[src/rtl/pipe_hazard_ctrl_pkg.sv]
// Shared encodings for the pipeline hazard controller: forwarding selects and FSM states.
package pipe_hazard_ctrl_pkg;

  localparam logic [1:0] FWD_REG   = 2'b00;
  localparam logic [1:0] FWD_EXMEM = 2'b01;
  localparam logic [1:0] FWD_MEMWB = 2'b10;

  localparam int TMR_W = 8;

  typedef enum logic [1:0] {
    ST_RUN = 2'd0,
    ST_LU  = 2'd1,
    ST_MW  = 2'd2
  } state_t;

endpackage

[src/rtl/pipe_hazard_ctrl_if.sv]
// Pipeline-side bundle of the hazard controller: hazard inputs from the stages,
// keep/nop/redirect/forward controls back to them.
interface pipe_hazard_ctrl_if #(parameter int CNT_W = 32);
  logic [4:0]       id_rs1;
  logic [4:0]       id_rs2;
  logic             id_use_rs1;
  logic             id_use_rs2;
  logic [4:0]       ex_rs1;
  logic [4:0]       ex_rs2;
  logic [4:0]       ex_rd;
  logic             ex_regwrite;
  logic             ex_is_load;
  logic [4:0]       mem_rd;
  logic             mem_regwrite;
  logic [4:0]       wb_rd;
  logic             wb_regwrite;
  logic             mem_taken;
  logic             mem_req;
  logic             mem_ready;
  logic             keep_pc;
  logic             keep_ifid;
  logic             keep_idex;
  logic             keep_exmem;
  logic             keep_memwb;
  logic             nop_ifid;
  logic             nop_idex;
  logic             nop_exmem;
  logic             pc_sel;
  logic [1:0]       fwd_a;
  logic [1:0]       fwd_b;
  logic             mem_err;
  logic [CNT_W-1:0] stall_cycles;

  modport master (
    output id_rs1, id_rs2, id_use_rs1, id_use_rs2, ex_rs1, ex_rs2, ex_rd,
           ex_regwrite, ex_is_load, mem_rd, mem_regwrite, wb_rd, wb_regwrite,
           mem_taken, mem_req, mem_ready,
    input  keep_pc, keep_ifid, keep_idex, keep_exmem, keep_memwb, nop_ifid,
           nop_idex, nop_exmem, pc_sel, fwd_a, fwd_b, mem_err, stall_cycles
  );

  modport slave (
    input  id_rs1, id_rs2, id_use_rs1, id_use_rs2, ex_rs1, ex_rs2, ex_rd,
           ex_regwrite, ex_is_load, mem_rd, mem_regwrite, wb_rd, wb_regwrite,
           mem_taken, mem_req, mem_ready,
    output keep_pc, keep_ifid, keep_idex, keep_exmem, keep_memwb, nop_ifid,
           nop_idex, nop_exmem, pc_sel, fwd_a, fwd_b, mem_err, stall_cycles
  );
endinterface

[src/rtl/pipe_hazard_ctrl_fwd_sel.sv]
// EX operand forwarding select for one source register; EX/MEM beats MEM/WB, x0 never forwards.
module pipe_hazard_ctrl_fwd_sel
  import pipe_hazard_ctrl_pkg::*;
(
  input  logic [4:0] rs,
  input  logic [4:0] mem_rd,
  input  logic       mem_regwrite,
  input  logic [4:0] wb_rd,
  input  logic       wb_regwrite,
  output logic [1:0] fwd
);

  // pick the youngest in-flight writer of rs
  always_comb begin
    fwd = FWD_REG;
    if (mem_regwrite && (mem_rd != 5'd0) && (mem_rd == rs))
      fwd = FWD_EXMEM;
    else if (wb_regwrite && (wb_rd != 5'd0) && (wb_rd == rs))
      fwd = FWD_MEMWB;
  end

endmodule

[src/rtl/pipe_hazard_ctrl.sv]
// Pipeline hazard sequencer: load-use bubble, MEM-resolved branch flush,
// data-memory wait with timeout flag, and a stall-cycle counter.
//
// state  | meaning
// ST_RUN | normal flow; detects all three hazards
// ST_LU  | bubble sits in ID/EX; release the ID hold
// ST_MW  | data memory busy; freeze PC..EX/MEM, let WB retire
module pipe_hazard_ctrl
  import pipe_hazard_ctrl_pkg::*;
#(
  parameter int MEM_TIMEOUT = 16,
  parameter int CNT_W       = 32
) (
  input logic               clk,
  input logic               rst,
  pipe_hazard_ctrl_if.slave bus
);

  state_t           state, state_nxt;
  logic [TMR_W-1:0] timer, timer_nxt;
  logic             err_reg, err_nxt;
  logic [CNT_W-1:0] stall_reg;
  logic             lu_haz, mw_haz;
  logic             hold, flush, lu_stall;
  logic [1:0]       fwd_a_raw, fwd_b_raw;

  assign lu_haz = bus.ex_is_load && bus.ex_regwrite && (bus.ex_rd != 5'd0) &&
                  ((bus.id_use_rs1 && (bus.id_rs1 == bus.ex_rd)) ||
                   (bus.id_use_rs2 && (bus.id_rs2 == bus.ex_rd)));
  assign mw_haz = bus.mem_req && !bus.mem_ready;

  pipe_hazard_ctrl_fwd_sel u_fwd_a (
    .rs(bus.ex_rs1), .mem_rd(bus.mem_rd), .mem_regwrite(bus.mem_regwrite),
    .wb_rd(bus.wb_rd), .wb_regwrite(bus.wb_regwrite), .fwd(fwd_a_raw)
  );

  pipe_hazard_ctrl_fwd_sel u_fwd_b (
    .rs(bus.ex_rs2), .mem_rd(bus.mem_rd), .mem_regwrite(bus.mem_regwrite),
    .wb_rd(bus.wb_rd), .wb_regwrite(bus.wb_regwrite), .fwd(fwd_b_raw)
  );

  // next-state, timer and hazard action decode
  always_comb begin
    state_nxt = state;
    timer_nxt = timer;
    err_nxt   = err_reg;
    hold      = 1'b0;
    flush     = 1'b0;
    lu_stall  = 1'b0;
    unique case (state)
      ST_RUN: begin
        if (mw_haz) begin
          hold      = 1'b1;
          state_nxt = ST_MW;
          timer_nxt = TMR_W'(1);
        end else if (bus.mem_taken) begin
          flush = 1'b1;
        end else if (lu_haz) begin
          lu_stall  = 1'b1;
          state_nxt = ST_LU;
        end
      end
      ST_LU: begin
        state_nxt = ST_RUN;
        flush     = bus.mem_taken;
      end
      ST_MW: begin
        if (!bus.mem_ready) begin
          hold = 1'b1;
          if (timer != {TMR_W{1'b1}})
            timer_nxt = timer + TMR_W'(1);
          if (timer == TMR_W'(MEM_TIMEOUT - 1))
            err_nxt = 1'b1;
        end else begin
          state_nxt = ST_RUN;
          timer_nxt = '0;
          flush     = bus.mem_taken;
        end
      end
      default: state_nxt = ST_RUN;
    endcase
  end

  // stage controls; reset forces bubbles everywhere and no holds
  always_comb begin
    bus.keep_pc    = rst & (hold | lu_stall);
    bus.keep_ifid  = rst & (hold | lu_stall);
    bus.keep_idex  = rst & hold;
    bus.keep_exmem = rst & hold;
    bus.keep_memwb = 1'b0;
    bus.nop_ifid   = !rst | flush;
    bus.nop_idex   = !rst | flush | lu_stall;
    bus.nop_exmem  = !rst | flush;
    bus.pc_sel     = rst & flush;
    bus.fwd_a      = rst ? fwd_a_raw : FWD_REG;
    bus.fwd_b      = rst ? fwd_b_raw : FWD_REG;
  end

  assign bus.mem_err      = err_reg;
  assign bus.stall_cycles = stall_reg;

  // state, timer, sticky error and stall counter
  always_ff @(posedge clk) begin
    if (!rst) begin
      state     <= ST_RUN;
      timer     <= '0;
      err_reg   <= 1'b0;
      stall_reg <= '0;
    end else begin
      state   <= state_nxt;
      timer   <= timer_nxt;
      err_reg <= err_nxt;
      if (bus.keep_pc)
        stall_reg <= stall_reg + CNT_W'(1);
    end
  end

endmodule

[src/flat_wrapper.sv]
// flat-port wrapper written by rule: the top's interface ports become plain ports
module pipe_hazard_ctrl_flat import pipe_hazard_ctrl_pkg::*;
#(
  parameter int MEM_TIMEOUT = 16,
  parameter int CNT_W       = 32
)
  (clk, rst, bus_id_rs1, bus_id_rs2, bus_id_use_rs1, bus_id_use_rs2, bus_ex_rs1, bus_ex_rs2, bus_ex_rd, bus_ex_regwrite, bus_ex_is_load, bus_mem_rd, bus_mem_regwrite, bus_wb_rd, bus_wb_regwrite, bus_mem_taken, bus_mem_req, bus_mem_ready, bus_keep_pc, bus_keep_ifid, bus_keep_idex, bus_keep_exmem, bus_keep_memwb, bus_nop_ifid, bus_nop_idex, bus_nop_exmem, bus_pc_sel, bus_fwd_a, bus_fwd_b, bus_mem_err, bus_stall_cycles);
  pipe_hazard_ctrl_if #(.CNT_W(CNT_W)) bus_i ();
  input logic clk;
  input logic rst;
  input wire logic [$bits(bus_i.id_rs1)-1:0] bus_id_rs1;
  input wire logic [$bits(bus_i.id_rs2)-1:0] bus_id_rs2;
  input wire logic [$bits(bus_i.id_use_rs1)-1:0] bus_id_use_rs1;
  input wire logic [$bits(bus_i.id_use_rs2)-1:0] bus_id_use_rs2;
  input wire logic [$bits(bus_i.ex_rs1)-1:0] bus_ex_rs1;
  input wire logic [$bits(bus_i.ex_rs2)-1:0] bus_ex_rs2;
  input wire logic [$bits(bus_i.ex_rd)-1:0] bus_ex_rd;
  input wire logic [$bits(bus_i.ex_regwrite)-1:0] bus_ex_regwrite;
  input wire logic [$bits(bus_i.ex_is_load)-1:0] bus_ex_is_load;
  input wire logic [$bits(bus_i.mem_rd)-1:0] bus_mem_rd;
  input wire logic [$bits(bus_i.mem_regwrite)-1:0] bus_mem_regwrite;
  input wire logic [$bits(bus_i.wb_rd)-1:0] bus_wb_rd;
  input wire logic [$bits(bus_i.wb_regwrite)-1:0] bus_wb_regwrite;
  input wire logic [$bits(bus_i.mem_taken)-1:0] bus_mem_taken;
  input wire logic [$bits(bus_i.mem_req)-1:0] bus_mem_req;
  input wire logic [$bits(bus_i.mem_ready)-1:0] bus_mem_ready;
  output wire logic [$bits(bus_i.keep_pc)-1:0] bus_keep_pc;
  output wire logic [$bits(bus_i.keep_ifid)-1:0] bus_keep_ifid;
  output wire logic [$bits(bus_i.keep_idex)-1:0] bus_keep_idex;
  output wire logic [$bits(bus_i.keep_exmem)-1:0] bus_keep_exmem;
  output wire logic [$bits(bus_i.keep_memwb)-1:0] bus_keep_memwb;
  output wire logic [$bits(bus_i.nop_ifid)-1:0] bus_nop_ifid;
  output wire logic [$bits(bus_i.nop_idex)-1:0] bus_nop_idex;
  output wire logic [$bits(bus_i.nop_exmem)-1:0] bus_nop_exmem;
  output wire logic [$bits(bus_i.pc_sel)-1:0] bus_pc_sel;
  output wire logic [$bits(bus_i.fwd_a)-1:0] bus_fwd_a;
  output wire logic [$bits(bus_i.fwd_b)-1:0] bus_fwd_b;
  output wire logic [$bits(bus_i.mem_err)-1:0] bus_mem_err;
  output wire logic [$bits(bus_i.stall_cycles)-1:0] bus_stall_cycles;
  assign bus_i.id_rs1 = bus_id_rs1;
  assign bus_i.id_rs2 = bus_id_rs2;
  assign bus_i.id_use_rs1 = bus_id_use_rs1;
  assign bus_i.id_use_rs2 = bus_id_use_rs2;
  assign bus_i.ex_rs1 = bus_ex_rs1;
  assign bus_i.ex_rs2 = bus_ex_rs2;
  assign bus_i.ex_rd = bus_ex_rd;
  assign bus_i.ex_regwrite = bus_ex_regwrite;
  assign bus_i.ex_is_load = bus_ex_is_load;
  assign bus_i.mem_rd = bus_mem_rd;
  assign bus_i.mem_regwrite = bus_mem_regwrite;
  assign bus_i.wb_rd = bus_wb_rd;
  assign bus_i.wb_regwrite = bus_wb_regwrite;
  assign bus_i.mem_taken = bus_mem_taken;
  assign bus_i.mem_req = bus_mem_req;
  assign bus_i.mem_ready = bus_mem_ready;
  assign bus_keep_pc = bus_i.keep_pc;
  assign bus_keep_ifid = bus_i.keep_ifid;
  assign bus_keep_idex = bus_i.keep_idex;
  assign bus_keep_exmem = bus_i.keep_exmem;
  assign bus_keep_memwb = bus_i.keep_memwb;
  assign bus_nop_ifid = bus_i.nop_ifid;
  assign bus_nop_idex = bus_i.nop_idex;
  assign bus_nop_exmem = bus_i.nop_exmem;
  assign bus_pc_sel = bus_i.pc_sel;
  assign bus_fwd_a = bus_i.fwd_a;
  assign bus_fwd_b = bus_i.fwd_b;
  assign bus_mem_err = bus_i.mem_err;
  assign bus_stall_cycles = bus_i.stall_cycles;
  pipe_hazard_ctrl #(.MEM_TIMEOUT(MEM_TIMEOUT), .CNT_W(CNT_W)) u_core (.clk(clk), .rst(rst), .bus(bus_i));
endmodule
[config.mk]
export PLATFORM = asap7
export DESIGN_NAME = pipe_hazard_ctrl_flat
export DESIGN_NICKNAME = d
export VERILOG_FILES = /design/src/rtl/pipe_hazard_ctrl_pkg.sv /design/src/rtl/pipe_hazard_ctrl_if.sv /design/src/rtl/pipe_hazard_ctrl_fwd_sel.sv /design/src/rtl/pipe_hazard_ctrl.sv /design/src/flat_wrapper.sv
export SDC_FILE = /design/constraint.sdc
export NUM_CORES = 1
export LEC_CHECK = 0
export ABC_AREA = 1
export BUFFER_PORTS_ARGS = -buffer_cell BUFx2_ASAP7_75t_R
export CAP_MARGIN = 20
export CELL_PAD_IN_SITES_DETAIL_PLACEMENT = 1
export CELL_PAD_IN_SITES_GLOBAL_PLACEMENT = 1
export CORE_UTILIZATION = 43
export CORNER = BC
export CTS_CLUSTER_SIZE = 8
export DETAILED_ROUTE_END_ITERATION = 12
export MAX_ROUTING_LAYER = M5
export PLACE_DENSITY_LB_ADDON = 0.1
export RECOVER_POWER = 100
export SLEW_MARGIN = 30
export SYNTH_ARGS = -nofsm -noshare
export SYNTH_HDL_FRONTEND = slang
export SYNTH_SLANG_ARGS = --single-unit
[constraint.sdc]
# times in ps, capacitances in fF
create_clock -name clk -period 233 [get_ports clk]
set_clock_uncertainty 15 [all_clocks]
set_input_delay 23.3 -clock clk [delete_from_list [all_inputs] [get_ports clk]]
set_output_delay 23.3 -clock clk [all_outputs]
set_load 1 [all_outputs]
# After elaboration in Yosys (flattened, before gate mapping)
# Cells that the tools add are included.
[word_totals]
reg_bits = 43
in_bits = 46
output_inout_bits = 46
wordCells = 77
[op_classes]
n_addsub = 2
n_eq_ne = 15
n_mux = 26
n_bitwise = 7
n_reduce_logical = 23
[ops]
columns = ["cell", "n"]
rows = [
  ["adder 32 x 1 -> 32 bit (second input constant)", 1],
  ["== test 5 bit", 6],
  ["2-to-1 mux 8 bit", 3],
  ["2-to-1 mux 2 bit", 10],
  ["one-hot mux 8 bit (2 select lines)", 1],
  ["nonzero test 5 bit", 3],
  ["logical AND 1 bit", 12],
  ["2-to-1 mux 1 bit", 9],
  ["AND reduction 3 bit", 3],
  ["adder 8 x 1 -> 8 bit (second input constant)", 1],
  ["== test 8 x 4 -> 1 bit (second input constant)", 1],
  ["!= test 8 bit (second input constant)", 1],
  ["!= test 3 x 2 -> 1 bit (second input constant)", 2],
  ["one-hot mux 2 bit (2 select lines)", 1],
  ["AND 1 bit", 3],
  ["!= test 3 x 1 -> 1 bit (second input constant)", 1],
  ["OR 1 bit", 3],
  ["one-hot mux 1 bit (3 select lines)", 1],
  ["== test 2 x 1 -> 1 bit (second input constant)", 1],
  ["== test 2 bit (second input constant)", 1],
  ["logical NOT 1 bit", 2],
  ["logical NOT 2 bit", 1],
  ["!= test 2 x 1 -> 1 bit (second input constant)", 1],
  ["!= test 2 bit (second input constant)", 1],
  ["other kinds (4)", 4],
]

# Logic depth before layout (Yosys ltp)
# Gate-level depths: netlist of the first run.
[depth]
word_depth = 10
ltp_mapped = 10
mapped_depth_nobuf = 10

# Cells and area by module
# From an unflattened synthesis of the first run, not the netlist that was laid out.
[unflattened]
hier_cells = 484
area_unflattened_um2 = 57.781
[modules_own_cells]
columns = ["module", "instances", "cells_per_inst", "area_each_um2"]
rows = [
  ["pipe_hazard_ctrl", 1, 428, 50.316],
  ["pipe_hazard_ctrl_fwd_sel", 2, 28, 3.732],
]

# Least setup slack after synthesis of the first run
# OpenSTA, ideal clock, no wires.
[synth_path]
path_kind = "register to register"
start = "register u_core.stall_reg[0] (netlist: u_core.bus.stall_cycles[0])"
end = "register u_core.stall_reg[22] (netlist: u_core.bus.stall_cycles[22])"
setup_time_ps = 13.9
t_arrival_ps = 183.0
required_ps = 204.1
slack_ps = 21.1
path_stages_with_launch = 9
path_buffers = 0
path_cell_list = "DFFHQNx1 -> NOR2x2 -> NAND2x2 -> NOR2x2 -> NAND3x2 -> NOR3x1 -> XOR2x2 -> NAND2x1 -> AOI21x1"
[synth_between]
elab_chain_len = 1
[synth_rtl]
columns = ["element", "line", "text"]
rows = [
  ["start: declaration", "pipe_hazard_ctrl.sv:22", "logic [CNT_W-1:0] stall_reg;"],
  ["start signal: assignment", "pipe_hazard_ctrl.sv:114", "stall_reg <= stall_reg + CNT_W'(1);"],
  ["adder 32 x 1 -> 32 bit", "pipe_hazard_ctrl.sv:114", ""],
]
# Every way passes these cells.
# A chain may end at the register's enable or synchronous reset.

# Worst setup path in the final report of the first run
[layout_path]
start = "register u_core.state[0]"
end = "output bus_nop_idex"
[layout_between]
elab_chain_len = 4
word_cells_on_any_way = 7
cone_classes = "2 x eq/ne; 2 x mux; 2 x bitwise; 1 x reduce/logical"
[layout_rtl]
columns = ["element", "line", "text"]
rows = [
  ["start: declaration", "pipe_hazard_ctrl.sv:19", "state_t state, state_nxt;"],
  ["start signal: assignment", "pipe_hazard_ctrl.sv:110", "state <= state_nxt;"],
  ["== test 2 bit (tied with other cells)", "pipe_hazard_ctrl.sv:50", "unique case (state)"],
  ["one-hot mux 1 bit (3 select lines)", "pipe_hazard_ctrl.sv:50", ""],
  ["OR 1 bit", "pipe_hazard_ctrl.sv:92", "bus.nop_idex = !rst | flush | lu_stall;"],
  ["OR 1 bit (*)", "pipe_hazard_ctrl.sv:92", ""],
  ["end: declaration", "flat_wrapper.sv:33", "output wire logic [$bits(bus_i.nop_idex)-1:0] bus_nop_idex;"],
]
# Every way passes the cells marked *; elsewhere a longest branch is shown, timed or not.

==> results.py, run 1 <==
metrics = {
    "cts": {
        "cts_buffers": 5,
        "cts-root-buf": "BUFx4",
        "clock_path_buffers": 2,
        "cts_tree": "built",
        "cts_max_level": 2,
        "clk_pin_slew_worst_paths_ps": 19,
        "clk_latency_ps": 45,
        "clock_sinks": 43,
    },
    "synth": {
        "syn_nets": 480,
        "synth.distinct_cells": 35,
        "yosys.area.top_type": "DFFHQNx1",
        "synth.top_cell.area_share_pct": 23.9,
        "ys_async_sr_fraction_pct": 0,
        "ys_seq_area_share_pct": 23.9,
        "netlist_area_um2": 52.4,
        "ys_ff_latch": 43,
        "ys_top_cells_by_count": "63 x INVx1, 44 x NOR2x1, 43 x DFFHQNx1, 43 x OAI21x1, 34 x AOI21x1",
        "syn-instance-count": 434,
        "post-synth-top-count-cell": "INVx1",
        "synth.area.top_cells": "DFFHQNx1 24%, OAI21x1 9.6%, AOI21x1 7.6%",
        "synthFlopType": "DFFHQNx1",
        "syn_area_per_cell_um2": 0.121,
        "yosysWarnings": 1,
    },
    "setup_path": {
        "crit_path_max_fanout": 3,
        "crit_type": "reg2out",
        "critical_path.startpoint": "u_core.state[0]",
        "crit_top_cell": "BUFx3",
        "crit_slowest_cell": "DFFHQNx1",
        "reg2reg_depth": 9,
        "critPathMaxStageDelay_ps": 44,
        "crit_arrival_ps": 193,
        "worstPathCellList": "BUFx3, INVx3, OA21x2, OR3x1, NAND2x1, AO21x1, BUFx3",
        "reg2reg_setup_slack_ps": 9,
        "worstSetupEndpointType": "output port",
        "endpoint": "bus_nop_idex",
        "reg2reg_to": "u_core.bus.stall_cycles[23]",
        "crit_required_ps": 195,
        "r2r_start": "u_core.state[0]",
        "cp-start-kind": "flop",
    },
    "timing": {
        "rsz0062_at_grt": "true",
        "worst_pin_slew_ps": 74.2,
        "fin_crit_ps": 231,
        "slew_viol_final": 0,
        "relSlewSlack_pct": 76.8,
        "max_freq_mhz": 4330,
        "setup_viol": 0,
        "hold_viol": 0,
        "period_share_pct": 99.2,
        "worst_slack_ps": 1.90,
    },
    "detailed_routing": {
        "drt_pass1_iterations": 4,
        "drtAntennaViolNets": 0,
        "post_drt_wl_per_cell_um": 1.84,
        "detail_route.iter0.violations": 59,
        "via_per_inst": 6.25,
        "drc": 0,
        "via_count": 3850,
        "wirelength_um": 1140,
    },
    "grt": {
        "grt_pass1_wl_um": 1840,
        "grt_max_degree": 36,
        "grt_pass1_vias": 3967,
        "grt_overflow_total": 0,
        "grt_usage_pct": 11.0,
    },
    "floorplan": {
        "die_w_um": 13.0,
        "initial_core_util_pct": 44.1,
        "num_rows": 40,
        "ios": 92,
        "coreArea_um2": 119,
        "die_h_um": 13.0,
        "dieArea_um2": 170,
    },
    "layout": {
        "diodes": 0,
        "nets": 581,
        "syn_to_final_growth_pct": 20.3,
        "drive_gt1_share_pct": 38.4,
    },
    "power_and_ir_drop": {
        "peakVddDrop_mv": 4.81,
        "power.density_nw_per_um2": 9800,
        "p_leak_nw": 39.9,
        "finalPower_w": 0.000618,
    },
    "place": {
        "place_ws_ps": 10.5,
        "gp_congestion": 0.572,
        "hpwl_um": 891,
        "io_buffer_count": 90,
    },
    "hold_path": {
        "hold_class": "in2reg",
    },
    "run_status": {
        "status": "finished, final reports clean",
    },
    "job": {
        "drv_cap": 0,
    },
}
## metrics by stage
| step | cells | area (um2) | hold WS (ps) | utilization, % | TNS [ps] |
|---|---|---|---|---|---|
| floorplan | 434 | 52.4 | 22.2 | - | 0 |
| global placement | 594 | 60.8 | 24.2 | 51.1 | 0 |
| detailed placement | 594 | 60.8 | 25.3 | 51.1 | 0 |
| CTS | 611 | 62.9 | 2.96 | 52.9 | -0.0818 |
| global route | 616 | 63.1 | 4.80 | 53.0 | -3.76 |
| finish | 616 | 63.1 | 4.06 | 53.0 | 0 |
## area by class of cell
class	count	area [um2]
tie	1	0.0437
clock inverter	1	0.0729
fill	893	55.9
clock buffer	7	0.860
tap	80	2.33
timing repair buffer	112	8.85
inverter	69	3.16
multi-input combinational	303	35.2
sequential	43	12.5
## power by group
group / internal, W / switching (W) / leakage (nW) / total, W
sequential: 0.000279 / 0.00000251 / 7.08 / 0.000282
clock: 0.0000931 / 0.000100 / 0.745 / 0.000193
combinational: 0.0000704 / 0.0000729 / 32.1 / 0.000143
## layout by cell type (no fill, tap or decap), types with 5 or more instances in the layout
cell type,n
NOR2x1,44
XOR2x2,23
XOR2x1,8
AND3x1,25
OA21x2,10
OAI21x1,43
BUFx2,89
NAND3x1,14
AND2x2,12
DFFHQNx1,43
NAND2x2,7
AO21x1,11
INVx1,60
XNOR2x2,9
NAND2x1,28
AOI21x1,34
BUFx3,20
BUFx4,5
INVx2,8
## critical path, delay by kind of cell (launching register included)
| family | cells | cell delay, ps |
|---|---|---|
| compound gates | 2 | 30 |
| simple gates | 2 | 38 |
| flops | 1 | 43 |
| buf+inv | 3 | 37 |
## repair_timing
item,4_1_cts,5_1_grt
hold buffers,1,0
endpoints found under the setup margin,2,7
pin swaps,4,5
setup buffers,7,6
endpoints found under the hold margin,1,0
gates cloned,1,0
resized for setup,6,1
## routing by layer
metal  global-route usage [%]  routed length [um]
M6                          -                   0
M2                       18.5                 442
M5                       2.51                  54
M3                       17.3                 559
M4                       3.00                  79
M7                          -                   0
## cells by family (layout without fill, tap and decap cells)
logic type | Yosys count | after routing | synth area share (%)
flip-flops | 43 | 43 | 23.9
buffers and inverters | 87 | 189 | 9.12
XOR/XNOR | 40 | 40 | 12.5
other | 1 | 1 | 0.0834
AO/OA/AOI/OAI | 104 | 104 | 22.6
AND/OR/NAND/NOR | 159 | 159 | 31.8
## registers in the layout, indices dropped and copies added (netlist names)
name / count
u_core.bus.stall_cycles: 32
u_core.timer: 8
u_core.state: 2
u_core.bus.mem_err: 1
## how the worst min path moves through the flow
stage | from | end | slack, ps | depth (start not counted)
floorplan | rst | u_core.timer[0] | 22 | 1
global placement | u_core.bus.stall_cycles[13] | u_core.bus.stall_cycles[13] | 24 | 1
detailed placement | u_core.bus.stall_cycles[13] | u_core.bus.stall_cycles[13] | 25 | 1
CTS | rst | u_core.bus.stall_cycles[10] | 3 | 4
global route | bus_ex_rd[4] | u_core.state[0] | 5 | 5
finish | bus_ex_rd[4] | u_core.state[0] | 4 | 5
Note: power is estimated with default switching activity, not from simulation.
==> run 2, diff against run 1 <==
--- a/config.mk
+++ b/config.mk
@@ -15,7 +15,7 @@
 export CTS_CLUSTER_SIZE = 8
 export DETAILED_ROUTE_END_ITERATION = 12
 export MAX_ROUTING_LAYER = M5
-export PLACE_DENSITY_LB_ADDON = 0.1
+export PLACE_DENSITY = 0.93
 export RECOVER_POWER = 100
 export SLEW_MARGIN = 30
 export SYNTH_ARGS = -nofsm -noshare
==> run 2 against run 1 <==
Sequential power barely moved. Via count up 2.4%. Non-clock buffer count grew 5. Cell count is 0.81% higher. Count of clock-buffer cells in the layout is 1 higher. Utilization grew 0.17 points. Critical path depth fell by 1. Critical endpoint unchanged. Largest cell class unchanged. Highest routed layer unchanged.
==> results.py, run 2 (synthesis results as in run 1) <==
metrics = {
    "grt": {
        "grt_pass1_wl_um": 1890,
        "grt_overflow_total": 0,
        "grt_max_degree": 32,
        "grt_usage_pct": 11.0,
        "grt_pass1_vias": 4140,
    },
    "cts": {
        "clk_latency_ps": 43,
        "clock_path_buffers": 2,
        "clk_pin_slew_worst_paths_ps": 20,
        "cts-root-buf": "BUFx4",
        "clock_sinks": 43,
        "cts_buffers": 5,
        "cts_max_level": 2,
        "cts_tree": "built",
    },
    "detailed_routing": {
        "wirelength_um": 1180,
        "via_per_inst": 6.35,
        "drc": 0,
        "drt_pass1_iterations": 3,
        "via_count": 3944,
        "drtAntennaViolNets": 0,
        "post_drt_wl_per_cell_um": 1.90,
        "detail_route.iter0.violations": 51,
    },
    "timing": {
        "period_share_pct": 98.5,
        "relSlewSlack_pct": 64.1,
        "worst_pin_slew_ps": 115,
        "max_freq_mhz": 4360,
        "slew_viol_final": 0,
        "fin_crit_ps": 229,
        "hold_viol": 0,
        "rsz0062_at_grt": "true",
        "setup_viol": 0,
        "worst_slack_ps": 3.56,
    },
    "floorplan": {
        "dieArea_um2": 170,
        "die_h_um": 13.0,
        "initial_core_util_pct": 44.1,
        "die_w_um": 13.0,
        "num_rows": 40,
        "coreArea_um2": 119,
        "ios": 92,
    },
    "place": {
        "gp_congestion": 0.591,
        "place_ws_ps": 10.7,
        "place_inst": 596,
        "hpwl_um": 957,
        "io_buffer_count": 90,
    },
    "setup_path": {
        "crit_type": "reg2out",
        "crit_arrival_ps": 191,
        "cp-start-kind": "flop",
        "worstSetupEndpointType": "output port",
        "crit_required_ps": 195,
        "crit_path_max_fanout": 5,
    },
    "layout": {
        "syn_to_final_growth_pct": 20.7,
        "fin_cells": 621,
        "diodes": 0,
        "drive_gt1_share_pct": 38.4,
        "largest_register_ffs": 32,
        "fin_util_pct": 53.2,
        "nets": 586,
        "layout_common_cells": "91 x BUFx2, 63 x INVx1, 44 x NOR2x1",
        "mostFrequentLayoutCell": "BUFx2",
    },
    "job": {
        "drv_cap": 0,
    },
    "run_status": {
        "status": "finished, final reports clean",
    },
    "hold_path": {
        "hold_class": "in2reg",
    },
    "power_and_ir_drop": {
        "peakVddDrop_mv": 5.06,
        "p_leak_nw": 40.2,
        "power.density_nw_per_um2": 9450,
    },
}
## run 2: cell count changes in the layout (fill, tap and decap cells not counted)
cell	delta
INVx3	-1
BUFx2	+2
BUFx3	+2
INVx1	+3
BUFx12	-1
BUFx16f	-1
INVx2	-3
BUFx4f	+1
BUFx6f	+3
## run 2: layout make-up
class / instances / area (um2)
timing repair buffer: 117 / 9.21
tie: 1 / 0.0437
fill: 877 / 55.7
clock buffer: 8 / 0.816
tap: 80 / 2.33
sequential: 43 / 12.5
multi-input combinational: 303 / 35.2
inverter: 69 / 3.12
## run 2: final timing paths
| kind | endpoint | depth (start not counted) | slack [ps] | startpoint |
|---|---|---|---|---|
| worst max-delay path | bus_nop_idex | 6 | 4 | u_core.state[0] |
| worst min-delay path | u_core.state[0] | 5 | 6 | bus_ex_rd[4] |
| worst max register to register | u_core.bus.stall_cycles[24] | 9 | 4 | u_core.state[0] |
| worst min register to register | u_core.bus.stall_cycles[10] | 1 | 25 | u_core.bus.stall_cycles[10] |
## run 2: through the flow
| stage | power [W] | hold WS (ps) | TNS [ps] | instance area (um2) |
|---|---|---|---|---|
| 2_1_floorplan | 0.000392 | 22.2 | 0 | 52.4 |
| 3_3_place_gp | 0.000424 | 24.4 | 0 | 60.7 |
| 3_5_place_dp | 0.000427 | 24.6 | 0 | 60.7 |
| 4_1_cts | 0.000592 | 4.87 | 0 | 61.9 |
| 5_1_grt | 0.000614 | 5.99 | -10.5 | 63.3 |
| 6_report | 0.000598 | 5.67 | 0 | 63.3 |
## run 2: power by group
| part | switching, W | total [W] | internal (W) |
|---|---|---|---|
| Combinational | 0.0000735 | 0.000144 | 0.0000707 |
| Clock | 0.0000946 | 0.000172 | 0.0000778 |
| Sequential | 0.00000242 | 0.000282 | 0.000279 |
| Total | 0.000170 | 0.000598 | 0.000428 |
## run 2: timing repair
item,in CTS,in global routing
setup endpoints to repair,2,6
gates cloned,0,0
hold buffers,3,0
hold endpoints to repair,5,0
gates resized for setup,0,7
setup buffers,2,12
pin swaps,0,5
## run 2: worst max-delay path, stage by stage (launching register included)
cell and delay (ps):
DFFHQNx1 50, INVx2 11, OA21x2 18, OR3x1 25, NAND2x1 16, AO21x1 15, BUFx3 13
## run 2: routing by layer
metal / wire [um] / GRT usage [%]
M2: 417 / 17.4
M3: 609 / 18.7
M4: 107 / 2.93
M5: 46 / 1.94
M6: 0 / -
M7: 0 / -
==> run 3, diff against run 2 <==
--- a/config.mk
+++ b/config.mk
@@ -5,17 +5,16 @@
 export SDC_FILE = /design/constraint.sdc
 export NUM_CORES = 1
 export LEC_CHECK = 0
-export ABC_AREA = 1
 export BUFFER_PORTS_ARGS = -buffer_cell BUFx2_ASAP7_75t_R
 export CAP_MARGIN = 20
 export CELL_PAD_IN_SITES_DETAIL_PLACEMENT = 1
 export CELL_PAD_IN_SITES_GLOBAL_PLACEMENT = 1
-export CORE_UTILIZATION = 43
+export CORE_UTILIZATION = 41
 export CORNER = BC
-export CTS_CLUSTER_SIZE = 8
+export CTS_CLUSTER_SIZE = 40
 export DETAILED_ROUTE_END_ITERATION = 12
 export MAX_ROUTING_LAYER = M5
-export PLACE_DENSITY = 0.93
+export PLACE_DENSITY = 0.92
 export RECOVER_POWER = 100
 export SLEW_MARGIN = 30
 export SYNTH_ARGS = -nofsm -noshare
==> constraint.sdc (replaced) <==
# times in ps, capacitances in fF
create_clock -name clk -period 233 [get_ports clk]
set_clock_uncertainty 15 [all_clocks]
set_input_delay 23.3 -clock clk [delete_from_list [all_inputs] [get_ports clk]]
set_output_delay 23.3 -clock clk [all_outputs]
set_load 0.5 [all_outputs]
==> run 3 against run 2 <==
The flow now finishes with violations (setup timing). Fmax decreased by 1.8%. Sequential cell count unchanged. Utilization increased by 0.48 points. Count of clock-buffer cells in the layout unchanged. Via count decreased by 7.8%. Clock power decreased by 5%. Design area decreased by 14%. Cell count decreased by 13%. Combinational power decreased by 17%.
==> results.py, run 3 <==
metrics = {
    "synth": {
        "post-synth-top-count-cell": "INVx1",
        "netlist_area_um2": 42.3,
        "yosysWarnings": 1,
        "ys_ff_latch": 43,
        "synth.distinct_cells": 33,
        "ys_top_cells_by_count": "46 x INVx1, 43 x DFFHQNx1, 31 x XNOR2x2",
        "synth.top_cell.area_share_pct": 29.7,
        "syn_nets": 390,
        "ys_async_sr_fraction_pct": 0,
        "syn-instance-count": 344,
        "yosys.area.top_type": "DFFHQNx1",
        "synth.area.top_cells": "DFFHQNx1 30%, XNOR2x2 12%, OA21x2 5.1%",
        "syn_area_per_cell_um2": 0.123,
        "ys_seq_area_share_pct": 29.7,
        "synthFlopType": "DFFHQNx1",
    },
    "timing": {
        "rsz0062_at_grt": "true",
        "worst_slack_ps": -0.641,
        "fin_crit_ps": 234,
        "hold_viol": 0,
        "slew_viol_final": 0,
        "period_share_pct": 100,
        "setup_viol": 2,
        "relSlewSlack_pct": 76.6,
        "worst_pin_slew_ps": 75.0,
        "max_freq_mhz": 4280,
    },
    "cts": {
        "clk_pin_slew_worst_paths_ps": 29,
        "cts_buffers": 5,
        "cts_tree": "built",
        "clock_sinks": 43,
        "cts_max_level": 2,
        "cts-root-buf": "BUFx2",
        "clock_path_buffers": 2,
        "clk_latency_ps": 41,
    },
    "layout": {
        "layout_common_cells": "96 x BUFx2, 45 x INVx1, 42 x DFFHQNx1",
        "fin_util_pct": 53.7,
        "nets": 512,
        "diodes": 0,
        "multi_input_area_um2": 26.3,
        "syn_to_final_growth_pct": 28.2,
        "drive_gt1_share_pct": 52.5,
        "largest_register_ffs": 32,
        "fin_cells": 541,
        "filler_cell_count": 772,
        "seqCellArea_um2": 12.6,
        "mostFrequentLayoutCell": "BUFx2",
    },
    "detailed_routing": {
        "drt-m2-wl_um": 373,
        "wirelength_um": 1060,
        "drtAntennaViolNets": 0,
        "detail_route.iter0.violations": 73,
        "drc": 0,
        "via_per_inst": 6.72,
        "m3_wirelength_um": 545,
        "drt_pass1_iterations": 3,
        "via_count": 3637,
        "m4WireLength_um": 98,
        "post_drt_wl_per_cell_um": 1.96,
    },
    "grt": {
        "grt_usage_pct": 11.2,
        "grt_pass1_wl_um": 1670,
        "grt_overflow_total": 0,
        "grt_pass1_vias": 3632,
        "grt_max_degree": 30,
    },
    "job": {
        "drv_cap": 0,
    },
    "setup_path": {
        "worstSetupEndpointType": "output port",
        "crit_path_max_fanout": 6,
        "reg2reg_setup_slack_ps": 0.06,
        "crit_required_ps": 195,
        "critical_path.startpoint": "u_core.state[0]",
        "reg2reg_to": "u_core.bus.stall_cycles[28]",
        "crit_arrival_ps": 195,
        "crit_type": "reg2out",
        "reg2reg_depth": 6,
        "r2r_start": "u_core.bus.stall_cycles[14]",
        "cp-start-kind": "flop",
        "endpoint": "bus_keep_ifid",
    },
    "floorplan": {
        "coreArea_um2": 101,
        "die_h_um": 12.2,
        "die_w_um": 12.2,
        "initial_core_util_pct": 41.9,
        "dieArea_um2": 148,
        "ios": 92,
        "num_rows": 37,
    },
    "place": {
        "io_buffer_count": 90,
        "hpwl_um": 854,
        "place_inst": 521,
        "gp_congestion": 0.600,
    },
    "hold_path": {
        "hold_class": "in2reg",
    },
    "power_and_ir_drop": {
        "p_leak_nw": 39.4,
        "peakVddDrop_mv": 4.03,
        "power.density_nw_per_um2": 10400,
    },
    "run_status": {
        "status": "finished, violations left",
        "violations": "setup timing",
    },
}
## run 3: kinds of logic after synthesis
logic type,synth area share (%)
flops,29.7
other cells,0.104
simple gates,29.1
xor+xnor,11.8
compound gates,20.9
buf+inv,8.39
## run 3: final cells by class
class	instances	area share [%]
sequential	43	23.2
timing repair buffer	132	19.1
multi-input combinational	237	48.5
clock buffer	8	1.37
tie	1	0.0808
inverter	46	3.74
tap	74	3.98
## run 3: worst min-delay path by stage
stage | endpoint | startpoint | slack, ps | cells after the start
2_1_floorplan | u_core.bus.stall_cycles[31] | rst | 23 | 2
3_3_place_gp | u_core.bus.stall_cycles[12] | u_core.bus.stall_cycles[12] | 26 | 1
3_5_place_dp | u_core.bus.stall_cycles[12] | u_core.bus.stall_cycles[12] | 27 | 1
4_1_cts | u_core.state[0] | bus_id_use_rs2 | 3 | 3
5_1_grt | u_core.state[0] | bus_id_use_rs2 | 3 | 3
6_report | u_core.timer[2] | bus_mem_ready | 4 | 4
## run 3: repair_timing
action / CTS / global route
setup buffers: 4 / 8
gates resized for setup: 2 / 5
setup endpoints to repair: 4 / 11
hold buffers: 1 / 0
pin swaps: 3 / 8
hold endpoints to repair: 8 / 0
## run 3: worst max-delay path, stage by stage, from the launching register on
cell      delay [ps]
DFFHQNx2          53
OA211x2           34
AND3x4            22
AND3x1            14
OR2x2             18
BUFx3             12
## run 3: routing by layer
metal | part of all wire [%] | vias to the layer above | global-route usage (%)
M3 | 51 | 199 | 18.7
M5 | 4.1 | 0 | 2.86
M7 | 0 | - | -
M4 | 9.2 | 55 | 3.04
M1 | - | 1447 | -
M6 | 0 | 0 | -
M2 | 35 | 1936 | 17.1
## run 3: where the power goes
part	internal, W	total [W]	switching, W
Clock	0.0000691	0.000164	0.0000946
Sequential	0.000279	0.000280	0.00000127
Combinational	0.0000676	0.000119	0.0000512
## run 3: stage by stage
stage          instance area, um2  total power, W  hold slack, ps  setup TNS [ps]  setup WS (ps)
3_5_place_dp                 52.2        0.000405            26.6               0           4.78
3_3_place_gp                 52.2        0.000403            26.2               0           6.82
6_report                     54.2        0.000563            3.71           -1.25         -0.641
2_1_floorplan                42.3        0.000368            23.0           -12.1          -6.76
5_1_grt                      54.2        0.000576            3.01           -22.5          -6.15
4_1_cts                      53.3        0.000560            3.21           -2.43          -1.27
